$ cat src/rtl/lemming_dig_arbiter_if.sv
// Signal bundle between level control, the lemming walker FSMs and the dig arbiter.
interface lemming_dig_arbiter_if #(
    parameter int N = 4
) ();
    // Handshake: a lemming holds req high (level). The arbiter answers the winner with a
    // single-cycle dig pulse. From then on the owner reports progress on digging_in/aaah_in.
    // grant stays high on the owner until supervision ends the dig.
    logic [N-1:0] req;
    logic [N-1:0] walking;
    logic [N-1:0] digging_in;
    logic [N-1:0] aaah_in;
    logic [N-1:0] dig;
    logic [N-1:0] grant;
    logic         busy;
    logic         timeout_err;

    modport master (
        output req, walking, digging_in, aaah_in,
        input  dig, grant, busy, timeout_err
    );

    modport slave (
        input  req, walking, digging_in, aaah_in,
        output dig, grant, busy, timeout_err
    );
endinterface

$ cat src/rtl/lemming_dig_arbiter.sv
// Round-robin owner of the single digging tool: issues a dig pulse, then supervises the
// owner's digging/falling status with a wait window, a dig timeout and a cooldown.
module lemming_dig_arbiter #(
    parameter int N        = 4,
    parameter int MAX_DIG  = 31,
    parameter int COOLDOWN = 2
) (
    input  logic                 clk,
    input  logic                 areset,
    lemming_dig_arbiter_if.slave bus,
    output logic [2:0]           dbg_state
);
    localparam int IW = $clog2(N);
    localparam int DW = $clog2(MAX_DIG + 1);
    localparam int CW = (COOLDOWN > 1) ? $clog2(COOLDOWN) : 1;

    typedef enum logic [2:0] {
        S_IDLE    = 3'd0,
        S_ISSUE   = 3'd1,
        S_WAITDIG = 3'd2,
        S_ACTIVE  = 3'd3,
        S_COOL    = 3'd4
    } state_t;

    state_t          state_q, state_d;
    logic [N-1:0]    dig_q, dig_d, grant_q, grant_d;
    logic            busy_q, busy_d, terr_q, terr_d;
    logic [IW-1:0]   rr_q, rr_d, gidx_q, gidx_d;
    logic            wait_q, wait_d;
    logic [DW-1:0]   dcnt_q, dcnt_d;
    logic [CW-1:0]   ccnt_q, ccnt_d;

    logic [N-1:0]    elig;
    logic            any_elig;
    logic [IW-1:0]   win_idx;
    logic [IW-1:0]   scan_idx;
    logic            own_digging, own_aaah;

    assign elig        = bus.req & bus.walking;
    assign own_digging = bus.digging_in[gidx_q];
    assign own_aaah    = bus.aaah_in[gidx_q];

    // Scan from the farthest offset down so the nearest eligible after rr_q wins.
    always_comb begin
        any_elig = 1'b0;
        win_idx  = '0;
        scan_idx = '0;
        for (int off = N; off >= 1; off--) begin
            scan_idx = IW'((int'(rr_q) + off) % N);
            if (elig[scan_idx]) begin
                any_elig = 1'b1;
                win_idx  = scan_idx;
            end
        end
    end

    always_ff @(posedge clk or posedge areset) begin
        if (areset) begin
            state_q <= S_IDLE;
            dig_q   <= '0;
            grant_q <= '0;
            busy_q  <= 1'b0;
            terr_q  <= 1'b0;
            rr_q    <= IW'(N - 1);
            gidx_q  <= '0;
            wait_q  <= 1'b0;
            dcnt_q  <= '0;
            ccnt_q  <= '0;
        end else begin
            state_q <= state_d;
            dig_q   <= dig_d;
            grant_q <= grant_d;
            busy_q  <= busy_d;
            terr_q  <= terr_d;
            rr_q    <= rr_d;
            gidx_q  <= gidx_d;
            wait_q  <= wait_d;
            dcnt_q  <= dcnt_d;
            ccnt_q  <= ccnt_d;
        end
    end

    // The wait window is two WAITDIG cycles: wait_q marks the second one.
    always_comb begin
        state_d = state_q;
        case (state_q)
            S_IDLE:    if (any_elig) state_d = S_ISSUE;
            S_ISSUE:   state_d = S_WAITDIG;
            S_WAITDIG: begin
                if (own_digging)            state_d = S_ACTIVE;
                else if (own_aaah || wait_q) state_d = S_COOL;
            end
            S_ACTIVE:  if (!own_digging || dcnt_q == DW'(MAX_DIG)) state_d = S_COOL;
            S_COOL:    if (ccnt_q == CW'(COOLDOWN - 1)) state_d = S_IDLE;
            default:   state_d = S_IDLE;
        endcase
    end

    always_comb begin
        dig_d   = '0;
        grant_d = grant_q;
        terr_d  = 1'b0;
        rr_d    = rr_q;
        gidx_d  = gidx_q;
        wait_d  = wait_q;
        dcnt_d  = dcnt_q;
        ccnt_d  = ccnt_q;
        busy_d  = (state_d != S_IDLE);
        case (state_q)
            S_IDLE: begin
                if (any_elig) begin
                    grant_d          = '0;
                    grant_d[win_idx] = 1'b1;
                    dig_d            = '0;
                    dig_d[win_idx]   = 1'b1;
                    gidx_d           = win_idx;
                end
            end
            S_ISSUE:   wait_d = 1'b0;
            S_WAITDIG: begin
                if (own_digging) dcnt_d = DW'(1);
                else             wait_d = 1'b1;
            end
            S_ACTIVE: begin
                if (own_digging) begin
                    if (dcnt_q == DW'(MAX_DIG)) terr_d = 1'b1;
                    else                        dcnt_d = dcnt_q + DW'(1);
                end
            end
            S_COOL: begin
                grant_d = '0;
                rr_d    = gidx_q;
                ccnt_d  = ccnt_q + CW'(1);
            end
            default: ;
        endcase
        if (state_d == S_COOL && state_q != S_COOL) ccnt_d = '0;
    end

    assign bus.dig         = dig_q;
    assign bus.grant       = grant_q;
    assign bus.busy        = busy_q;
    assign bus.timeout_err = terr_q;
    assign dbg_state       = state_q;
endmodule
$ cat src/flat_wrapper.sv
// flat-port wrapper written by rule: the top's interface ports become plain ports
module lemming_dig_arbiter_flat 
#(
    parameter int N        = 4,
    parameter int MAX_DIG  = 31,
    parameter int COOLDOWN = 2
)
  (clk, areset, dbg_state, bus_req, bus_walking, bus_digging_in, bus_aaah_in, bus_dig, bus_grant, bus_busy, bus_timeout_err);
  lemming_dig_arbiter_if #(.N(N)) bus_i ();
  input  logic clk;
  input  logic areset;
  output logic [2:0] dbg_state;
  input wire logic [$bits(bus_i.req)-1:0] bus_req;
  input wire logic [$bits(bus_i.walking)-1:0] bus_walking;
  input wire logic [$bits(bus_i.digging_in)-1:0] bus_digging_in;
  input wire logic [$bits(bus_i.aaah_in)-1:0] bus_aaah_in;
  output wire logic [$bits(bus_i.dig)-1:0] bus_dig;
  output wire logic [$bits(bus_i.grant)-1:0] bus_grant;
  output wire logic [$bits(bus_i.busy)-1:0] bus_busy;
  output wire logic [$bits(bus_i.timeout_err)-1:0] bus_timeout_err;
  assign bus_i.req = bus_req;
  assign bus_i.walking = bus_walking;
  assign bus_i.digging_in = bus_digging_in;
  assign bus_i.aaah_in = bus_aaah_in;
  assign bus_dig = bus_i.dig;
  assign bus_grant = bus_i.grant;
  assign bus_busy = bus_i.busy;
  assign bus_timeout_err = bus_i.timeout_err;
  lemming_dig_arbiter #(.N(N), .MAX_DIG(MAX_DIG), .COOLDOWN(COOLDOWN)) u_core (.clk(clk), .areset(areset), .bus(bus_i), .dbg_state(dbg_state));
endmodule
$ cat config.mk
export PLATFORM = asap7
export DESIGN_NAME = lemming_dig_arbiter_flat
export DESIGN_NICKNAME = d
export VERILOG_FILES = /design/src/rtl/lemming_dig_arbiter_if.sv /design/src/rtl/lemming_dig_arbiter.sv /design/src/flat_wrapper.sv
export SDC_FILE = /design/constraint.sdc
export NUM_CORES = 1
export LEC_CHECK = 0
export BUFFER_PORTS_ARGS = -buffer_cell BUFx2_ASAP7_75t_R
export CAP_MARGIN = 20
export CORE_MARGIN = 1
export CORE_UTILIZATION = 59
export CORNER = TC
export DETAILED_ROUTE_END_ITERATION = 10
export PLACE_DENSITY = 0.92
export SLEW_MARGIN = 10
export SYNTH_ARGS = -nofsm -noshare
export SYNTH_HDL_FRONTEND = slang
export SYNTH_SLANG_ARGS = --single-unit
$ cat constraint.sdc
# times in ps, capacitances in fF
create_clock -name clk -period 465 [get_ports clk]
set_input_delay 46.5 -clock clk [delete_from_list [all_inputs] [get_ports clk]]
set_output_delay 46.5 -clock clk [all_outputs]
set_load 5 [all_outputs]
==> run metrics, run 1 <==
setup_tns 0 ps; drt drc 0; final clock skew 5.83 ps; post-synth cell types 29; DR WL/cell roughly 1.4 um; worst path required time roughly 500 ps; floorplan row count 21; crit path DAT around 340 ps; f_max 3.28 GHz; final hold vios 0; drt total wl roughly 330 um; top layer in use M5; postcts setup bufs 0; Startpoint Class register; YS warnings 1; worst hold slack between 40 and 50 ps; worst vdd ir approximately 8 mV; dpl ws 164 ps; ANT nets after route 0; Crit Path Category reg -> reg; number of clock buffers inserted by TritonCTS 3; Final WS setup roughly 160 ps; Initial Utilization 0.605; Clock Sinks 24; largest net degree at the start of global routing 25; vias in the first global route approximately 1,300; core area around 32 sq um; DR WL M3 around 170 um; share of cells above drive strength 1 0.328; Final period util 0.657; Seq cells post-synth 24; reg2reg start u_core.gidx_q[1]; Pwr Total ~300 uW; Vias/cell between 5 and 6; WL M4 39 um; Slew Limit Fails 0; Die Ht ~7.8 um; GRT Util Overall 0.0725; FF-to-FF path depth 5; IO Count 31; maximum clock path buffer count 2; hold buffer count at CTS 0; global-route wire length before repair roughly 550 um; clock root buffer BUFx2; Layout Nets about 210; final critical-path required period 305 ps; Hold Path Class in -> async; Setup-failing EPs final 0; CTS resizes 0; antenna fix cells 0; P&R area growth vs syn 21.8%; mapped cell area 19.6 sq um; initial drt markers 19; worst slew pin tran about 210 ps; CTS tree built; Worst-path clk slew around 42 ps; global placement routability congestion about 0.47; total gr overflow 0; M2 Wirelength around 110 um; Syn Inst Count about 140; Filler cells 186; relative slew slack 0.355; outcome completed; crit path from u_core.gidx_q[1]; DIE AREA roughly 60 sq um; register area share after synthesis 0.464; Die X-Extent a little under 8 um; Port Buffers 30; syn avg cell area ~0.14 sq um; routed vias ~1,400; Layout Cells excl Fill 234; worst-skew pair later-pin latency 51 ps; P_leak ~15 nW; # H-tree levels 1; dpl cell area 23.6 sq um; pwr/cell area 12,600 nW/um^2; dpl cells 230; Max-Cap Viols 0; finished layout cell area between 20 and 25 sq um; Core Util, Final 0.736; Detail Placement HPWL approximately 270 um; crit-path max FO 5; Setup crit end kind register; first-pass iteration count of the detailed router 2; unrepaired setup endpoints after global routing no
## flip-flops by register name (all words and copies together) (netlist names)
register and flops:
u_core.gidx_q 2, u_core.dcnt_q 5, u_core.dbg_state 3, u_core.bus.dig 4, u_core.ccnt_q 1, u_core.bus.timeout_err 1
u_core.rr_q 2, u_core.bus.grant 4, u_core.wait_q 1, u_core.bus.busy 1
## routing by layer
| metal | global-route usage | vias up |
|---|---|---|
| M7 | 0 | - |
| M6 | 0 | 0 |
| M5 | 0.0291 | 0 |
| M4 | 0.0315 | 15 |
| M3 | 0.148 | 84 |
| M2 | 0.148 | 734 |
| M1 | - | 545 |
## cell type report
| class | instances | area [sq um] | area share |
|---|---|---|---|
| sequential | 24 | 9.10 | 0.381 |
| tie | 24 | 1.05 | 0.0439 |
| timing repair buffer | 30 | 2.19 | 0.0915 |
| multi-input combinational | 86 | 8.97 | 0.375 |
| inverter | 24 | 1.08 | 0.0451 |
| clock buffer | 3 | 0.219 | 0.00915 |
| tap | 42 | 1.22 | 0.0513 |
| clock inverter | 1 | 0.0729 | 0.00305 |
## path summary, 6_finish.rpt
| kind | endpoint | slack [ps] |
|---|---|---|
| max reg2reg | u_core.dcnt_q[4] | 160 |
| max | u_core.dcnt_q[4] | 160 |
| min reg2reg | u_core.bus.grant[3] | 55 |
| min in group clk | u_core.bus.grant[3] | 55 |
| min | u_core.bus.dig[3] | 42 |
| max in group asynchronous | u_core.rr_q[1] | 341 |
## Yosys cell counts, drive strengths merged
cell / n / share of area
OA211: 3 / 0.018
OR2: 4 / 0.018
OA21: 9 / 0.047
BUF: 6 / 0.022
AO221: 1 / 0.0074
AND3: 8 / 0.036
AO222: 1 / 0.0089
OR4: 2 / 0.010
AOI21: 2 / 0.012
NAND2: 16 / 0.071
OR3: 3 / 0.013
NAND3: 1 / 0.0082
XNOR2: 2 / 0.016
OA33: 1 / 0.0074
NOR2: 6 / 0.027
AOI22: 1 / 0.0074
AND4: 1 / 0.0052
OR5: 1 / 0.0059
INV: 24 / 0.055
TIEHI: 1 / 0.0022
DFFASRHQN: 24 / 0.46
AND2: 6 / 0.027
AOI221: 1 / 0.010
NOR3: 1 / 0.0082
AO21: 7 / 0.031
OAI22: 5 / 0.037
OAI21: 4 / 0.024
## cell families after synthesis
| group | Yosys count | synth area share |
|---|---|---|
| flops | 24 | 0.464 |
| compound gates | 35 | 0.210 |
| other cells | 1 | 0.00223 |
| simple gates | 49 | 0.230 |
| xor+xnor | 2 | 0.0163 |
| buf+inv | 30 | 0.0773 |
## where the power goes
part / leakage [nW] / total [mW] / switching [mW] / internal, mW
clock network: 0.281 / 0.0263 / 0.0187 / 0.00763
logic: 10.6 / 0.158 / 0.0866 / 0.0714
registers: 3.91 / 0.117 / 0.0302 / 0.0865
## critical path, cell delays in order (launching register included)
cell and delay (ps):
DFFASRHQNx1 89, OA211x2 60, OR4x1 47, OR4x1 49, OR2x2 29, AOI22x1 15
## layout by cell type (no fill, tap or decap), types with 2 or more instances in the layout
cell type    instances
NOR2x1               6
OA21x2               9
TIEHIx1             24
AOI21x1              2
OR3x1                3
NAND2x1             16
INVx1               22
AND3x1               7
OAI21x1              4
INVx2                2
OA211x2              3
DFFASRHQNx1         24
OR2x2                4
BUFx2               33
OAI22x1              5
AND2x2               6
XNOR2x2              2
AO21x1               7
OR4x1                2
(Power assumes the default switching activity.)
==> run 2, diff against run 1 <==
CORE_UTILIZATION = 55   (was 59)
PLACE_DENSITY = 0.87   (was 0.92)
clock period = 300 ps   (was 465 ps; I/O delays follow)
==> run 2 against run 1 <==
Non-clock buffer count rose by 11; total power increased by 67%; core utilization grew 0.48 points; global-route usage grew 0.23 points; via count up 8.6%; sequential power increased by 41%; clock power rose by 83%; combinational power increased by 84%; wire length rose by 10%; highest routed layer unchanged.
==> run metrics, run 2 (synthesis results as in run 1) <==
outcome completed; global placement routability congestion 0.499 (+5.8%); flip-flop count of the largest register after layout 5 (unchanged); drt total wl 367 um (+10%); Setup-failing EPs final 0 (unchanged); Hold Path Class in -> async; DIE AREA 63.6 sq um (+5.4%); Startpoint Class register; Reg-to-Reg End u_core.dcnt_q[4]; reg2reg start u_core.gidx_q[0]; final critical-path required period 291 ps (-14.5 ps); DR WL/cell 1.50 um (+5.3%); Port Buffers 30 (unchanged); worst slew pin tran 153 ps (-53.3 ps); Initial Utilization 0.583 (-0.0220); # H-tree levels 1 (unchanged); worst path required time 330 ps (-171 ps); unrepaired setup endpoints after global routing no; FF-to-FF path depth 6 (+1); CTS tree built; final hold vios 0 (unchanged); vias in the first global route 1,379 (+3.7%); crit path from u_core.gidx_q[0]; reg2reg setup slack 9 ps (-150 ps); P&R area growth vs syn 27.2%; worst hold slack 10.6 ps (-31.1 ps); total gr overflow 0 (unchanged); most common cell after layout, fill and taps aside BUFx2; f_max 3.44 GHz (+5.0%); Die Ht 7.97 um (+2.7%); Max-Cap Viols 0 (unchanged); final clock skew 4.91 ps (-0.925 ps); IO Count 31 (unchanged); Slew Limit Fails 0 (unchanged); Crit Path Category reg -> reg; worst vdd ir 5.40 mV (-32%); antenna fix cells 0 (unchanged); Multi-input gate area 8.97 sq um (unchanged); CP max stage delay 83 ps (-6 ps); crit-path max FO 6 (+1); GRT Util Overall 0.0748 (+0.00227); maximum clock path buffer count 2 (unchanged); postcts setup bufs 0 (unchanged); Reg with most FFs u_core.dcnt_q; hold buffer count at CTS 0 (unchanged); P_leak 16.3 nW (+10%); crit path DAT 320 ps (-20 ps); number of clock buffers inserted by TritonCTS 3 (unchanged); initial drt markers 18 (-1); relative slew slack 0.522 (+0.167); Vias/cell 6.11 (+3.7%); Layout Nets 222 (+5.2%); share of cells above drive strength 1 0.365 (+0.0364); Detail Placement HPWL 297 um (+10%); Final period util 0.969 (+0.313); ANT nets after route 0 (unchanged); Crit path top cell by count OR4x1; clock root buffer BUFx2; largest net degree at the start of global routing 18 (-28%); core area 33.7 sq um (+3.8%); most frequent cells in the layout 33 x BUFx2, 24 x DFFASRHQNx1, 24 x TIEHIx1; first-pass iteration count of the detailed router 2 (unchanged); CP cell instances NAND2x1 > OA211x2 > OR4x1 > OR4x1 > OR2x2 > AOI22x1; floorplan row count 21 (unchanged); pwr/cell area 20,100 nW/um^2 (+60%); Worst-path clk slew 38 ps (-4 ps); drt drc 0 (unchanged); setup_tns 0 ps (unchanged); Clock Sinks 24 (unchanged); worst-skew pair later-pin latency 48 ps (-2 ps); Die X-Extent 7.97 um (+2.7%); CP max stage cell DFFASRHQNx1; FF+latch area 9.10 sq um (unchanged); routed vias 1,496 (+8.6%); global-route wire length before repair 584 um (+5.4%); CTS resizes 0 (unchanged); Setup crit end kind register; Filler cells 161 (-13%)
==> run 2: cell types whose count changed in the layout (fill, tap and decap cells not counted) <==
cell	change
BUFx3	+11
BUFx8	+1
INVx3	-1
==> run 2: power breakdown <==
| group | internal (mW) | switching [mW] | total [mW] |
|---|---|---|---|
| Sequential | 0.134 | 0.0311 | 0.165 |
| Combinational | 0.131 | 0.158 | 0.290 |
| Clock | 0.0215 | 0.0266 | 0.0481 |
| Total | 0.287 | 0.216 | 0.503 |
==> run 2: worst max-delay path by stage <==
stage	slack (ps)	cells past startpoint	to
final	9	6	u_core.dcnt_q[4]
after global routing	0.9	6	u_core.dcnt_q[4]
after CTS	7	6	u_core.dcnt_q[4]
after detailed placement	8	6	u_core.dcnt_q[4]
after global placement	15	6	u_core.dcnt_q[4]
after floorplan	3	6	u_core.dcnt_q[4]
==> run 2: stage by stage <==
step | cell area (sq um) | utilization | power [mW] | setup slack (ps) | instances
floorplan | 20.6 | - | 0.395 | 2.61 | 164
global placement | 24.5 | 0.727 | 0.448 | 14.9 | 240
detailed placement | 24.5 | 0.727 | 0.453 | 8.50 | 240
CTS | 24.9 | 0.739 | 0.500 | 6.63 | 244
global route | 25.0 | 0.741 | 0.520 | 0.909 | 245
finish | 25.0 | 0.741 | 0.503 | 9.22 | 245
==> run 2: metal layers <==
layer,GRT usage,share of wire,wire [um]
M7,0,0,0
M6,0,0,0
M5,0.0280,0.038,14
M4,0.0314,0.13,46
M3,0.162,0.51,189
M2,0.145,0.32,116
==> run 2: worst max-delay path: cells and delay by family, from the launching register on <==
kind | cells | cell delay (ps)
compound gates | 2 | 57
flops | 1 | 83
simple gates | 4 | 131
==> run 2: final cells by class <==
class | instances | share of cell area
tie | 24 | 0.0421
clock buffer | 4 | 0.0158
multi-input combinational | 86 | 0.359
sequential | 24 | 0.364
tap | 42 | 0.0491
timing repair buffer | 41 | 0.126
inverter | 24 | 0.0432
